`src/rtl/ex_hazard_ctrl_if.sv`:
```
// Hazard controller port bundle: pipeline-side inputs and control outputs.
// Optional macro HAZARD_PERF_CNT_EN adds the performance counter outputs.
interface ex_hazard_ctrl_if #(
  parameter int NB_ADDR = 5
);
  logic [NB_ADDR-1:0] i_id_rs;
  logic [NB_ADDR-1:0] i_id_rt;
  logic [NB_ADDR-1:0] i_ex_rs;
  logic [NB_ADDR-1:0] i_ex_rt;
  logic               i_ex_mem_read;
  logic [NB_ADDR-1:0] i_ex_write_reg;
  logic [NB_ADDR-1:0] i_mem_write_reg;
  logic               i_mem_reg_write;
  logic [NB_ADDR-1:0] i_wb_write_reg;
  logic               i_wb_reg_write;
  logic               i_branch_taken;
  logic               i_halt;
  logic [1:0]         o_ctrl_muxA_corto;
  logic [1:0]         o_ctrl_muxB_corto;
  logic               o_pc_write;
  logic               o_ifid_write;
  logic               o_idex_bubble;
  logic               o_flush;
  logic               o_halted;
`ifdef HAZARD_PERF_CNT_EN
  logic [31:0]        o_stall_cnt;
  logic [31:0]        o_flush_cnt;
  logic [31:0]        o_halt_cycles;
`endif

  // Pipeline side: drives stage information, consumes hazard controls.
  modport master (
    output i_id_rs, i_id_rt, i_ex_rs, i_ex_rt, i_ex_mem_read, i_ex_write_reg,
           i_mem_write_reg, i_mem_reg_write, i_wb_write_reg, i_wb_reg_write,
           i_branch_taken, i_halt,
    input  o_ctrl_muxA_corto, o_ctrl_muxB_corto, o_pc_write, o_ifid_write,
           o_idex_bubble, o_flush, o_halted
`ifdef HAZARD_PERF_CNT_EN
    , input o_stall_cnt, o_flush_cnt, o_halt_cycles
`endif
  );

  // Hazard controller side.
  modport slave (
    input  i_id_rs, i_id_rt, i_ex_rs, i_ex_rt, i_ex_mem_read, i_ex_write_reg,
           i_mem_write_reg, i_mem_reg_write, i_wb_write_reg, i_wb_reg_write,
           i_branch_taken, i_halt,
    output o_ctrl_muxA_corto, o_ctrl_muxB_corto, o_pc_write, o_ifid_write,
           o_idex_bubble, o_flush, o_halted
`ifdef HAZARD_PERF_CNT_EN
    , output o_stall_cnt, o_flush_cnt, o_halt_cycles
`endif
  );
endinterface

```
`src/rtl/ex_hazard_ctrl.sv`:
```
// Execute-stage hazard controller: operand forwarding selects plus a small
// FSM sequencing load-use stalls, branch flushes and the halt drain.
// Optional macro HAZARD_PERF_CNT_EN adds saturating stall/flush/halt counters.
//
// state | meaning
// RUN   | normal issue; reacts to branch, load-use and halt
// STALL | recovery cycle after a load-use bubble; decides exactly like RUN
// FLUSH | cycle after a taken branch; everything ignored, back to RUN
// DRAIN | halt accepted; front end frozen while EX/MEM/WB empty out
// HALT  | pipeline drained; left only by reset
module ex_hazard_ctrl #(
  parameter int NB_ADDR      = 5,
  parameter int NB_DRAIN     = 3,
  parameter int DRAIN_CYCLES = 4
) (
  input logic             i_clk,
  input logic             i_rst,
  ex_hazard_ctrl_if.slave hz
);

  typedef enum logic [2:0] {
    S_RUN,
    S_STALL,
    S_FLUSH,
    S_DRAIN,
    S_HALT
  } state_t;

  localparam logic [NB_ADDR-1:0]  REG_ZERO   = '0;
  localparam logic [NB_DRAIN-1:0] DRAIN_LOAD = NB_DRAIN'(DRAIN_CYCLES - 1);

  state_t              state_q, state_d;
  logic [NB_DRAIN-1:0] drain_cnt_q, drain_cnt_d;

  logic       load_use;
  logic [1:0] fwd_a, fwd_b;
  logic       pc_write, ifid_write, idex_bubble, flush, halted;

  // Forwarding selects: MEM result beats WB result, r0 never forwards.
  always_comb begin
    fwd_a = 2'b00;
    fwd_b = 2'b00;
    if (hz.i_mem_reg_write && hz.i_mem_write_reg != REG_ZERO &&
        hz.i_mem_write_reg == hz.i_ex_rs)
      fwd_a = 2'b01;
    else if (hz.i_wb_reg_write && hz.i_wb_write_reg != REG_ZERO &&
             hz.i_wb_write_reg == hz.i_ex_rs)
      fwd_a = 2'b10;
    if (hz.i_mem_reg_write && hz.i_mem_write_reg != REG_ZERO &&
        hz.i_mem_write_reg == hz.i_ex_rt)
      fwd_b = 2'b01;
    else if (hz.i_wb_reg_write && hz.i_wb_write_reg != REG_ZERO &&
             hz.i_wb_write_reg == hz.i_ex_rt)
      fwd_b = 2'b10;
  end

  // Load in EX whose destination is a source of the instruction in ID.
  always_comb begin
    load_use = hz.i_ex_mem_read && hz.i_ex_write_reg != REG_ZERO &&
               (hz.i_ex_write_reg == hz.i_id_rs ||
                hz.i_ex_write_reg == hz.i_id_rt);
  end

  // Next state, drain counter and control outputs from state plus inputs.
  always_comb begin
    state_d     = state_q;
    drain_cnt_d = drain_cnt_q;
    pc_write    = 1'b1;
    ifid_write  = 1'b1;
    idex_bubble = 1'b0;
    flush       = 1'b0;
    halted      = 1'b0;
    unique case (state_q)
      // A halt seen during the recovery cycle must not be lost, so STALL
      // takes the same decisions as RUN.
      S_RUN, S_STALL: begin
        if (hz.i_branch_taken) begin
          flush   = 1'b1;
          state_d = S_FLUSH;
        end else if (load_use) begin
          pc_write    = 1'b0;
          ifid_write  = 1'b0;
          idex_bubble = 1'b1;
          state_d     = S_STALL;
        end else if (hz.i_halt) begin
          pc_write    = 1'b0;
          ifid_write  = 1'b0;
          drain_cnt_d = DRAIN_LOAD;
          state_d     = S_DRAIN;
        end else begin
          state_d = S_RUN;
        end
      end
      S_FLUSH: begin
        state_d = S_RUN;
      end
      S_DRAIN: begin
        pc_write    = 1'b0;
        ifid_write  = 1'b0;
        idex_bubble = 1'b1;
        if (hz.i_branch_taken) begin
          flush       = 1'b1;
          drain_cnt_d = '0;
          state_d     = S_FLUSH;
        end else if (drain_cnt_q == '0) begin
          state_d = S_HALT;
        end else begin
          drain_cnt_d = drain_cnt_q - 1'b1;
        end
      end
      S_HALT: begin
        pc_write    = 1'b0;
        ifid_write  = 1'b0;
        idex_bubble = 1'b1;
        halted      = 1'b1;
      end
      default: begin
        state_d     = S_RUN;
        drain_cnt_d = '0;
      end
    endcase
  end

  // State and drain counter registers.
  always_ff @(posedge i_clk) begin
    if (i_rst) begin
      state_q     <= S_RUN;
      drain_cnt_q <= '0;
    end else begin
      state_q     <= state_d;
      drain_cnt_q <= drain_cnt_d;
    end
  end

  assign hz.o_ctrl_muxA_corto = fwd_a;
  assign hz.o_ctrl_muxB_corto = fwd_b;
  assign hz.o_pc_write        = pc_write;
  assign hz.o_ifid_write      = ifid_write;
  assign hz.o_idex_bubble     = idex_bubble;
  assign hz.o_flush           = flush;
  assign hz.o_halted          = halted;

`ifdef HAZARD_PERF_CNT_EN
  logic [31:0] stall_cnt_q, flush_cnt_q, halt_cycles_q;
  logic        in_drain_or_halt;

  assign in_drain_or_halt = (state_q == S_DRAIN) || (state_q == S_HALT);

  // Saturating event counters; bubbles during the halt drain are not stalls.
  always_ff @(posedge i_clk) begin
    if (i_rst) begin
      stall_cnt_q   <= '0;
      flush_cnt_q   <= '0;
      halt_cycles_q <= '0;
    end else begin
      if (idex_bubble && !in_drain_or_halt && stall_cnt_q != 32'hFFFF_FFFF)
        stall_cnt_q <= stall_cnt_q + 32'd1;
      if (flush && flush_cnt_q != 32'hFFFF_FFFF)
        flush_cnt_q <= flush_cnt_q + 32'd1;
      if (state_q == S_HALT && halt_cycles_q != 32'hFFFF_FFFF)
        halt_cycles_q <= halt_cycles_q + 32'd1;
    end
  end

  assign hz.o_stall_cnt   = stall_cnt_q;
  assign hz.o_flush_cnt   = flush_cnt_q;
  assign hz.o_halt_cycles = halt_cycles_q;
`endif

endmodule
```
`src/flat_wrapper.sv`:
```
// flat-port wrapper written by rule: the top's interface ports become plain ports
module ex_hazard_ctrl_flat 
#(
  parameter int NB_ADDR      = 5,
  parameter int NB_DRAIN     = 3,
  parameter int DRAIN_CYCLES = 4
)
  (i_clk, i_rst, hz_i_id_rs, hz_i_id_rt, hz_i_ex_rs, hz_i_ex_rt, hz_i_ex_mem_read, hz_i_ex_write_reg, hz_i_mem_write_reg, hz_i_mem_reg_write, hz_i_wb_write_reg, hz_i_wb_reg_write, hz_i_branch_taken, hz_i_halt, hz_o_ctrl_muxA_corto, hz_o_ctrl_muxB_corto, hz_o_pc_write, hz_o_ifid_write, hz_o_idex_bubble, hz_o_flush, hz_o_halted);
  ex_hazard_ctrl_if #(.NB_ADDR(NB_ADDR)) hz_i ();
  input logic i_clk;
  input logic i_rst;
  input wire logic [$bits(hz_i.i_id_rs)-1:0] hz_i_id_rs;
  input wire logic [$bits(hz_i.i_id_rt)-1:0] hz_i_id_rt;
  input wire logic [$bits(hz_i.i_ex_rs)-1:0] hz_i_ex_rs;
  input wire logic [$bits(hz_i.i_ex_rt)-1:0] hz_i_ex_rt;
  input wire logic [$bits(hz_i.i_ex_mem_read)-1:0] hz_i_ex_mem_read;
  input wire logic [$bits(hz_i.i_ex_write_reg)-1:0] hz_i_ex_write_reg;
  input wire logic [$bits(hz_i.i_mem_write_reg)-1:0] hz_i_mem_write_reg;
  input wire logic [$bits(hz_i.i_mem_reg_write)-1:0] hz_i_mem_reg_write;
  input wire logic [$bits(hz_i.i_wb_write_reg)-1:0] hz_i_wb_write_reg;
  input wire logic [$bits(hz_i.i_wb_reg_write)-1:0] hz_i_wb_reg_write;
  input wire logic [$bits(hz_i.i_branch_taken)-1:0] hz_i_branch_taken;
  input wire logic [$bits(hz_i.i_halt)-1:0] hz_i_halt;
  output wire logic [$bits(hz_i.o_ctrl_muxA_corto)-1:0] hz_o_ctrl_muxA_corto;
  output wire logic [$bits(hz_i.o_ctrl_muxB_corto)-1:0] hz_o_ctrl_muxB_corto;
  output wire logic [$bits(hz_i.o_pc_write)-1:0] hz_o_pc_write;
  output wire logic [$bits(hz_i.o_ifid_write)-1:0] hz_o_ifid_write;
  output wire logic [$bits(hz_i.o_idex_bubble)-1:0] hz_o_idex_bubble;
  output wire logic [$bits(hz_i.o_flush)-1:0] hz_o_flush;
  output wire logic [$bits(hz_i.o_halted)-1:0] hz_o_halted;
  assign hz_i.i_id_rs = hz_i_id_rs;
  assign hz_i.i_id_rt = hz_i_id_rt;
  assign hz_i.i_ex_rs = hz_i_ex_rs;
  assign hz_i.i_ex_rt = hz_i_ex_rt;
  assign hz_i.i_ex_mem_read = hz_i_ex_mem_read;
  assign hz_i.i_ex_write_reg = hz_i_ex_write_reg;
  assign hz_i.i_mem_write_reg = hz_i_mem_write_reg;
  assign hz_i.i_mem_reg_write = hz_i_mem_reg_write;
  assign hz_i.i_wb_write_reg = hz_i_wb_write_reg;
  assign hz_i.i_wb_reg_write = hz_i_wb_reg_write;
  assign hz_i.i_branch_taken = hz_i_branch_taken;
  assign hz_i.i_halt = hz_i_halt;
  assign hz_o_ctrl_muxA_corto = hz_i.o_ctrl_muxA_corto;
  assign hz_o_ctrl_muxB_corto = hz_i.o_ctrl_muxB_corto;
  assign hz_o_pc_write = hz_i.o_pc_write;
  assign hz_o_ifid_write = hz_i.o_ifid_write;
  assign hz_o_idex_bubble = hz_i.o_idex_bubble;
  assign hz_o_flush = hz_i.o_flush;
  assign hz_o_halted = hz_i.o_halted;
  ex_hazard_ctrl #(.NB_ADDR(NB_ADDR), .NB_DRAIN(NB_DRAIN), .DRAIN_CYCLES(DRAIN_CYCLES)) u_core (.i_clk(i_clk), .i_rst(i_rst), .hz(hz_i));
endmodule
```
`config.mk`:
```
export PLATFORM = ihp-sg13g2
export DESIGN_NAME = ex_hazard_ctrl_flat
export DESIGN_NICKNAME = d
export VERILOG_FILES = /design/src/rtl/ex_hazard_ctrl_if.sv /design/src/rtl/ex_hazard_ctrl.sv /design/src/flat_wrapper.sv
export SDC_FILE = /design/constraint.sdc
export NUM_CORES = 1
export LEC_CHECK = 0
export BUFFER_PORTS_ARGS = -buffer_cell sg13g2_buf_2
export CAP_MARGIN = 20
export CELL_PAD_IN_SITES_DETAIL_PLACEMENT = 1
export CELL_PAD_IN_SITES_GLOBAL_PLACEMENT = 2
export CORE_UTILIZATION = 28
export CTS_BUF_LIST = sg13g2_buf_8
export DETAILED_ROUTE_END_ITERATION = 8
export GPL_TIMING_DRIVEN = 0
export HOLD_SLACK_MARGIN = 0.06
export PLACE_DENSITY = 0.95
export REMOVE_ABC_BUFFERS = 1
export SYNTH_ARGS = -nofsm -noshare
export SYNTH_HDL_FRONTEND = slang
export SYNTH_SLANG_ARGS = --single-unit
```
`constraint.sdc`:
```
create_clock -name i_clk -period 3.2 [get_ports i_clk]
set_clock_uncertainty 0.15 [all_clocks]
set_input_delay 0.64 -clock i_clk [delete_from_list [all_inputs] [get_ports i_clk]]
set_output_delay 0.64 -clock i_clk [all_outputs]
set_load 0.05 [all_outputs]
```
==> results.toml, run 1 <==
[synth]
synth_simple_gate_area_share_pct = 33.8
ys_seq_area_share_pct = 20.8
synth.area.top_cells = "xor2_1, dfrbpq_1, o21ai_1"
synth_commonest_cells = "xor2_1, o21ai_1, nor2_1"
synth_cells = 107
ys_ff_latch = 6
netlist.area_leader.share_pct = 24.6
synth_warnings = 1
synth_top_cell_by_area = "xor2_1"
syn_area_sq_mm = 0.00142
yosys-mux-area-fraction_pct = 0
syn_avg_cell_area_sq_um = 13.2
synth-compound-area-share_pct = 12.8
synth.distinct_cells = 24
yosysMostFrequentCell = "xor2_1"
synth-main-ff-cell = "dfrbpq_1"
synth_comb_area_leader = "simple AND/OR/NAND/NOR gates"
synth_xor_area_share_pct = 30.8

[floorplanning]
tapcell.inserted = 0
die_area_sq_mm = 0.0113
die_h_microns = 106
core_sq_mm = 0.00480
rows = 18
die_w_microns = 106
start_util_pct = 29.5
io_pins = 51

[cts]
ctsHoldBuffers = 0
root_buffer = "buf_8"
htreeDepth = 1
clk_pin_slew_ps = 20
clk_path_buf_depth = 2
clk_latency_ps = 120
clock_sinks = 6
cts_tree = "built"
ctsResizeCount = 0
cts_made_buffers = 3
cts_setup_buffers = 0

[detailed_routing]
finalWirelength_microns = 4340
drc_errors = 0
metal3_length_microns = 1580
dr.pass1.iters = 4
wl_metal2_microns = 2720
wl_metal4_microns = 39
post_drt_wl_per_cell_microns = 26.4
num_vias = 926
via_per_inst = 5.65
ant_nets = 0
topRoutingLayerUsed = "Metal4"
drt_iter0_markers = 39

[cells_and_area]
register_area_sq_um = 294
syn2layout_area_growth_pct = 39.1
finalNonFillerCells = 164
drive_above_1_share_pct = 35.4
antenna_cells = 0
fillCellCount = 372
fin_util_pct = 41.0
nNetsFinal = 208
multi_input_area_sq_mm = 0.00110

[sta]
setup_ws_ps = 844
max_slew_margin_pct = 88.8
worstMarginPinSlew_ps = 281
setup_viol = 0
max_freq_mhz = 425
final.min_clock_period_ps = 2360
rsz0062_at_grt = "no"
drv_fanout = 0
hold_slack_ps = 221
fin_crit_sh_pct = 73.6
final-max-slew-violation-count = 0
fin_tns_setup_ps = 0
hold_viol_final = 0

[worst_setup_path]
cpPeakStageDelay_ps = 210
cp-start-kind = "primary input"
critPathMaxFanout = 3
path_cells = "buf_2 -> or4_1 -> o21ai_1 -> nor4_1 -> nor4_1 -> buf_2"
critical-path-top-delay-family = "simple AND/OR/NAND/NOR gates"
r2r_start = "u_core.state_q[1]"
critPathRequiredTime_ps = 2410
path_class = "primary input to primary output"
cp-startpoint = "hz_i_mem_write_reg[3]"
cp.arrival_ps = 1570
path_buf_inv = 2
crit_path_top_delay_cell = "or4_1"
worstSetupEndpointType = "primary output"

[placement]
place_ws_ps = 847
dp_hpwl_microns = 3910
port_buffers = 50
gp_congestion = 0.579
dp.cells = 161

[job]
cap_viol_max_count = 0

[power]
peakVddDrop_v = 0.000920
leakagePower_nw = 170
p_sw_w = 0.0000728
clockPowerShare_pct = 31.7
p_int_w = 0.000217
p_comb_share_pct = 30.2
p_per_area_mw_per_mm2 = 147
switching_share_pct = 25.1
seqPwrFrac_pct = 38.1

[grt]
first_global_vias = 1007
track_usage_pct = 5.57
gr-total-overflow = 0
antenna_found_initial = 0
grt_pass1_wl_microns = 6790
grt_max_degree = 9

[status]
status = "completed"

[hold_path]
min-delay-start = "u_core.drain_cnt_q[0]"
min_path_type = "flop to flop"
==> power by group through the flow <==
stage | combinational (W) | sequential [W] | clock, W
after floorplan | 0.0000501 | 0.000110 | 0
after global placement | 0.0000840 | 0.000111 | 0
after detailed placement | 0.0000871 | 0.000111 | 0
after CTS | 0.0000875 | 0.000110 | 0.0000940
after global routing | 0.0000955 | 0.000111 | 0.0000985
final | 0.0000876 | 0.000111 | 0.0000921
==> routing by layer <==
layer,up-vias,global-route usage (%)
Metal2,433,16.0
Metal4,0,0
Metal3,8,7.35
Metal1,485,-
Metal5,-,0
==> worst reg2reg max path: cells and delay by family (launching register included) <==
kind,cells,stage delay (ps)
and+or+nand+nor,4,490
DFF,1,250
AOI/OAI and AO/OA,2,170
==> cells by family (layout without fill, tap and decap cells) <==
group           after synthesis  count (layout)
compound gates               19              19
xor+xnor                     30              30
other cells                   1               6
flops                         6               6
buf+inv                       3              55
simple gates                 48              48
==> stage by stage <==
stage / total power [W] / cell area (sq um)
after detailed placement: 0.000198 / 1900
after floorplan: 0.000160 / 1440
after global placement: 0.000195 / 1900
final: 0.000290 / 1970
after global routing: 0.000305 / 1970
after CTS: 0.000292 / 1970
==> path summary, 6_finish.rpt <==
| kind | to | slack, ps | depth (start not counted) |
|---|---|---|---|
| max | hz_o_ctrl_muxA_corto[1] | 840 | 6 |
| min | u_core.drain_cnt_q[1] | 220 | 2 |
| max reg2reg | u_core.drain_cnt_q[2] | 2040 | 6 |
| min reg2reg | u_core.drain_cnt_q[1] | 220 | 2 |
==> placed cells by master (no fill, tap or decap) <==
cell type  instances
or4_1              5
buf_8              3
nand3b_1           2
nand3_1            6
nor4_1             4
nor3_1             4
xor2_1            24
nand2_1            2
dfrbpq_1           6
nor2_2             1
buf_2             50
and2_1             1
a21o_1             2
a21oi_1            5
nor3_2             2
nand2b_1           5
or2_1              1
inv_1              2
nor2b_1            5
or2_2              2
nor2_1             8
tiehi              6
a22oi_1            1
o21ai_1           11
xnor2_1            6
==> state kept, by name, summed over array words and instances (netlist names) <==
| name | count |
|---|---|
| u_core.drain_cnt_q | 3 |
| u_core.state_q | 3 |
==> layout make-up <==
class                           instances  share of cell area (%)
Inverter                                2                   0.553
Multi-Input combinational cell         97                    55.7
Sequential cell                         6                    14.9
Timing Repair Buffer                   50                    23.0
Clock buffer                            3                    3.59
Tie cell                                6                    2.21
Note: power is estimated with default switching activity, not from simulation.
==> run 2, diff against run 1 <==
CORE_UTILIZATION = 26   (was 28)
PLACE_DENSITY = 0.91   (was 0.95)
clock period = 2.25 ns   (was 3.2 ns; I/O delays follow)
==> run 2 against run 1 <==
Critical path depth increased by 1. Non-clock buffer count unchanged. Die area increased by 5.1%. Sequential cell count unchanged. Register-to-register slack got worse by 990 ps. Final cell count unchanged. First-iteration DRC count decreased by 5.1%. Setup slack got worse by 570 ps. Clock power increased by 41%. Critical endpoint is now hz_o_ifid_write. Utilization decreased by 3.7 points. Global-route usage decreased by 0.67 points.
==> results.toml, run 2 (same netlist as run 1, synthesis figures left out) <==
[placement]
dp_hpwl_microns = 3820
placed_area_sq_mm = 0.00190
gp_congestion = 0.559
port_buffers = 50

[sta]
final-max-slew-violation-count = 0
fin_crit_sh_pct = 87.6
rsz0062_at_grt = "no"
worstMarginPinSlew_ps = 200
final.min_clock_period_ps = 1970
max_freq_mhz = 507
fin_tns_setup_ps = 0
hold_viol_final = 0
drv_fanout = 0
max_slew_margin_pct = 92.0
setup_viol = 0

[detailed_routing]
num_vias = 910
drt_iter0_markers = 37
ant_nets = 0
drc_errors = 0
dr.pass1.iters = 4
post_drt_wl_per_cell_microns = 26.3
finalWirelength_microns = 4320
via_per_inst = 5.55

[floorplanning]
die_w_microns = 109
tapcell.inserted = 0
start_util_pct = 26.8
io_pins = 51
die_area_sq_mm = 0.0118
die_h_microns = 109
rows = 19
core_sq_mm = 0.00527

[cts]
clk_latency_ps = 120
root_buffer = "buf_8"
clock_sinks = 6
clk_pin_slew_ps = 20
clk_path_buf_depth = 2
cts_setup_buffers = 0
ctsResizeCount = 0
htreeDepth = 1
cts_tree = "built"
cts_made_buffers = 3
ctsHoldBuffers = 0

[cells_and_area]
register_area_sq_um = 294
final_area_sq_mm = 0.00197
syn2layout_area_growth_pct = 39.1
nNetsFinal = 208
multi_input_area_sq_mm = 0.00110
fillCellCount = 419
final_cell_mix = "buf_2, xor2_1, o21ai_1"
drive_above_1_share_pct = 35.4
fin_util_pct = 37.3
reg_top3 = "u_core.drain_cnt_q x3, u_core.state_q x3"
antenna_cells = 0
layout_commonest_cell = "buf_2"

[status]
status = "completed"

[power]
leakagePower_nw = 197
p_per_area_mw_per_mm2 = 209
peakVddDrop_v = 0.000545

[worst_setup_path]
cp.arrival_ps = 1370
r2r_start = "u_core.state_q[1]"
critical-path-top-delay-family = "compound AO/OA/AOI/OAI gates"
path_class = "primary input to primary output"
path_cells = "buf_2 -> or4_1 -> o21ai_1 -> nor2_2 -> o21ai_1 -> a21o_1 -> buf_2"
path_buf_inv = 2
cp-start-kind = "primary input"
critPathRequiredTime_ps = 1650
r2r_cells = 6
crit_path_top_delay_cell = "or4_1"
critPathMaxFanout = 5
reg2reg_to = "u_core.drain_cnt_q[0]"
worstSetupEndpointType = "primary output"
cpPeakStageDelay_ps = 210
ff2ff_setup_slack_ps = 1050

[grt]
gr-total-overflow = 0
first_global_vias = 999
grt_pass1_wl_microns = 6610
antenna_found_initial = 0
track_usage_pct = 4.90
grt_max_degree = 9

[hold_path]
min_path_cells = 2
min-delay-start = "u_core.drain_cnt_q[2]"
min_path_type = "flop to flop"
whs_endpoint = "u_core.drain_cnt_q[2]"

[job]
cap_viol_max_count = 0
## run 2: power breakdown
| group | switching, W | total, W | internal (W) |
|---|---|---|---|
| Clock | 0.0000318 | 0.000130 | 0.0000976 |
| Combinational | 0.0000656 | 0.000125 | 0.0000589 |
| Sequential | 0.00000502 | 0.000157 | 0.000152 |
## run 2: cell type report
type	instances	share of cell area (%)
Clock buffer	3	3.59
Inverter	2	0.553
Multi-Input combinational cell	97	55.7
Sequential cell	6	14.9
Tie cell	6	2.21
Timing Repair Buffer	50	23.0
## run 2: worst max path at each step
stage / cells past startpoint / endpoint / from / slack, ps
5_1_grt: 7 / hz_o_ifid_write / hz_i_ex_write_reg[0] / 220
3_5_place_dp: 7 / hz_o_ifid_write / hz_i_ex_write_reg[0] / 280
4_1_cts: 7 / hz_o_ifid_write / hz_i_ex_write_reg[0] / 270
6_report: 7 / hz_o_ifid_write / hz_i_ex_write_reg[0] / 280
3_3_place_gp: 7 / hz_o_pc_write / hz_i_ex_write_reg[0] / 310
2_1_floorplan: 4 / hz_o_ctrl_muxA_corto[1] / hz_i_mem_write_reg[2] / -190
## run 2: stage by stage
stage / hold WS, ps / cells / worst slack, ps / total power, W
detailed placement: 220 / 161 / 276 / 0.000282
CTS: 225 / 164 / 274 / 0.000414
finish: 216 / 164 / 279 / 0.000411
floorplan: 181 / 111 / -189 / 0.000228
global placement: 209 / 161 / 314 / 0.000277
global route: 252 / 164 / 216 / 0.000431
## run 2: routing by layer
layer   global-route usage (%)  up-vias  routed length, microns
Metal2                    14.2      419                    2640
Metal4                       0        0                      30
Metal5                       0        -                       0
Metal1                       -      485                       -
Metal3                    6.44        6                    1650
## run 2: worst reg2reg max path, stage delays in order (launching register included)
cell      delay [ps]
dfrbpq_1         250
nand2_1          120
nor3_2           180
o21ai_1          110
o21ai_1          130
nand2b_1          80
o21ai_1           50
==> run 3, diff against run 2 <==
CORE_MARGIN = 22   (was not set)
PLACE_DENSITY = 0.87   (was 0.91)
==> run 3 against run 2 <==
Global-route usage shrank 0.27 points. Maximum frequency down 0.15%. First-iteration DRC count down 14%. Combinational power hardly changed. Largest cell class unchanged.
==> results.toml, run 3 (same netlist as run 1, synthesis figures left out) <==
[worst_setup_path]
worstSetupEndpointType = "primary output"
crit_top_cell = "buf_2"
path_class = "primary input to primary output"
cp.arrival_ps = 1370
cpPeakStageDelay_ps = 140
crit_path_top_delay_cell = "nor2_2"
cp-start-kind = "primary input"
critPathMaxFanout = 5
path_cells = "buf_2 -> xor2_1 -> nor3_1 -> a22oi_1 -> nor2_2 -> o21ai_1 -> a21o_1 -> buf_2"
critPathRequiredTime_ps = 1650

[grt]
first_global_vias = 1021
antenna_found_initial = 0
grt_max_degree = 9
track_usage_pct = 4.63
grt_pass1_wl_microns = 6960
gr-total-overflow = 0

[sta]
drv_fanout = 0
worstMarginPinSlew_ps = 236
rsz0062_at_grt = "no"
fin_crit_sh_pct = 87.7
setup_ws_ps = 276
hold_viol_final = 0
final.min_clock_period_ps = 1970
setup_viol = 0
final-max-slew-violation-count = 0
max_slew_margin_pct = 90.6
max_freq_mhz = 506

[cells_and_area]
reg_top3 = "u_core.drain_cnt_q x3, u_core.state_q x3"
finalNonFillerCells = 164
final_area_sq_mm = 0.00197
syn2layout_area_growth_pct = 39.1
antenna_cells = 0
fin_util_pct = 37.3
drive_above_1_share_pct = 35.4
nNetsFinal = 208
final_cell_mix = "buf_2, xor2_1, o21ai_1"
layout_commonest_cell = "buf_2"

[floorplanning]
die_area_sq_mm = 0.0139
die_w_microns = 118
core_sq_mm = 0.00527
io_pins = 51
rows = 19
die_h_microns = 118
tapcell.inserted = 0
start_util_pct = 26.8

[cts]
clk_latency_ps = 120
ctsResizeCount = 0
ctsHoldBuffers = 0
clock_sinks = 6
cts_made_buffers = 3
cts_tree = "built"
cts_setup_buffers = 0
clk_pin_slew_ps = 20
clk_path_buf_depth = 2
root_buffer = "buf_8"
htreeDepth = 1

[placement]
place_ws_ps = 277
dp_hpwl_microns = 4080
port_buffers = 50
placed_area_sq_mm = 0.00190
gp_congestion = 0.561
dp.cells = 161

[detailed_routing]
drt_iter0_markers = 32
post_drt_wl_per_cell_microns = 27.7
via_per_inst = 5.50
num_vias = 902
ant_nets = 0
drc_errors = 0
finalWirelength_microns = 4540
dr.pass1.iters = 4

[power]
total_power_w = 0.000413
peakVddDrop_v = 0.00275
switching_share_pct = 25.1
leakagePower_nw = 199
p_sw_w = 0.000104
clockPowerShare_pct = 31.8
seqPwrFrac_pct = 38.1
p_int_w = 0.000309
p_comb_share_pct = 30.1
p_per_area_mw_per_mm2 = 210

[job]
cap_viol_max_count = 0

[hold_path]
min_path_type = "flop to flop"

[status]
status = "completed"
[run 3: final timing paths]
path / depth (start not counted) / slack, ps / end / from
setup / recovery: 8 / 280 / hz_o_pc_write / hz_i_ex_write_reg[1]
hold / removal: 2 / 220 / u_core.drain_cnt_q[2] / u_core.drain_cnt_q[2]
setup reg to reg: 6 / 1090 / u_core.drain_cnt_q[1] / u_core.state_q[1]
hold reg to reg: 2 / 220 / u_core.drain_cnt_q[2] / u_core.drain_cnt_q[2]
[run 3: critical path: cells and delay by family]
kind	cells	cell delay (ps)
xor gates and xnor gates	1	110
and+or+nand+nor	2	270
buffers and inverters	2	220
AOI/OAI and AO/OA	3	330
[run 3: power by group through the flow]
stage	clock network [W]	logic, W	registers (W)
after global placement	0	0.000120	0.000158
after CTS	0.000133	0.000125	0.000157
after global routing	0.000138	0.000136	0.000158
after detailed placement	0	0.000124	0.000158
after floorplan	0	0.0000713	0.000157
final	0.000131	0.000124	0.000157
[run 3: cell type report]
| cell class | instances | area, sq um |
|---|---|---|
| flip-flops and latches | 6 | 294 |
| tie cells | 6 | 43.5 |
| clock buffers | 3 | 70.8 |
| fillers | 414 | 3310 |
| inverters | 2 | 10.9 |
| repair buffers | 50 | 454 |
| multi-input cells | 97 | 1100 |
[run 3: per-stage QoR]
stage,TNS (ps),hold slack [ps]
2_1_floorplan,-379,181
3_3_place_gp,0,210
3_5_place_dp,0,215
4_1_cts,0,223
5_1_grt,0,234
6_report,0,216
[run 3: layer usage]
| metal | wire length (microns) | global-route usage [%] | vias to the layer above |
|---|---|---|---|
| Metal1 | - | - | 484 |
| Metal2 | 2860 | 13.4 | 408 |
| Metal3 | 1640 | 6.05 | 10 |
| Metal4 | 39 | 0 | 0 |
| Metal5 | 0 | 0 | - |
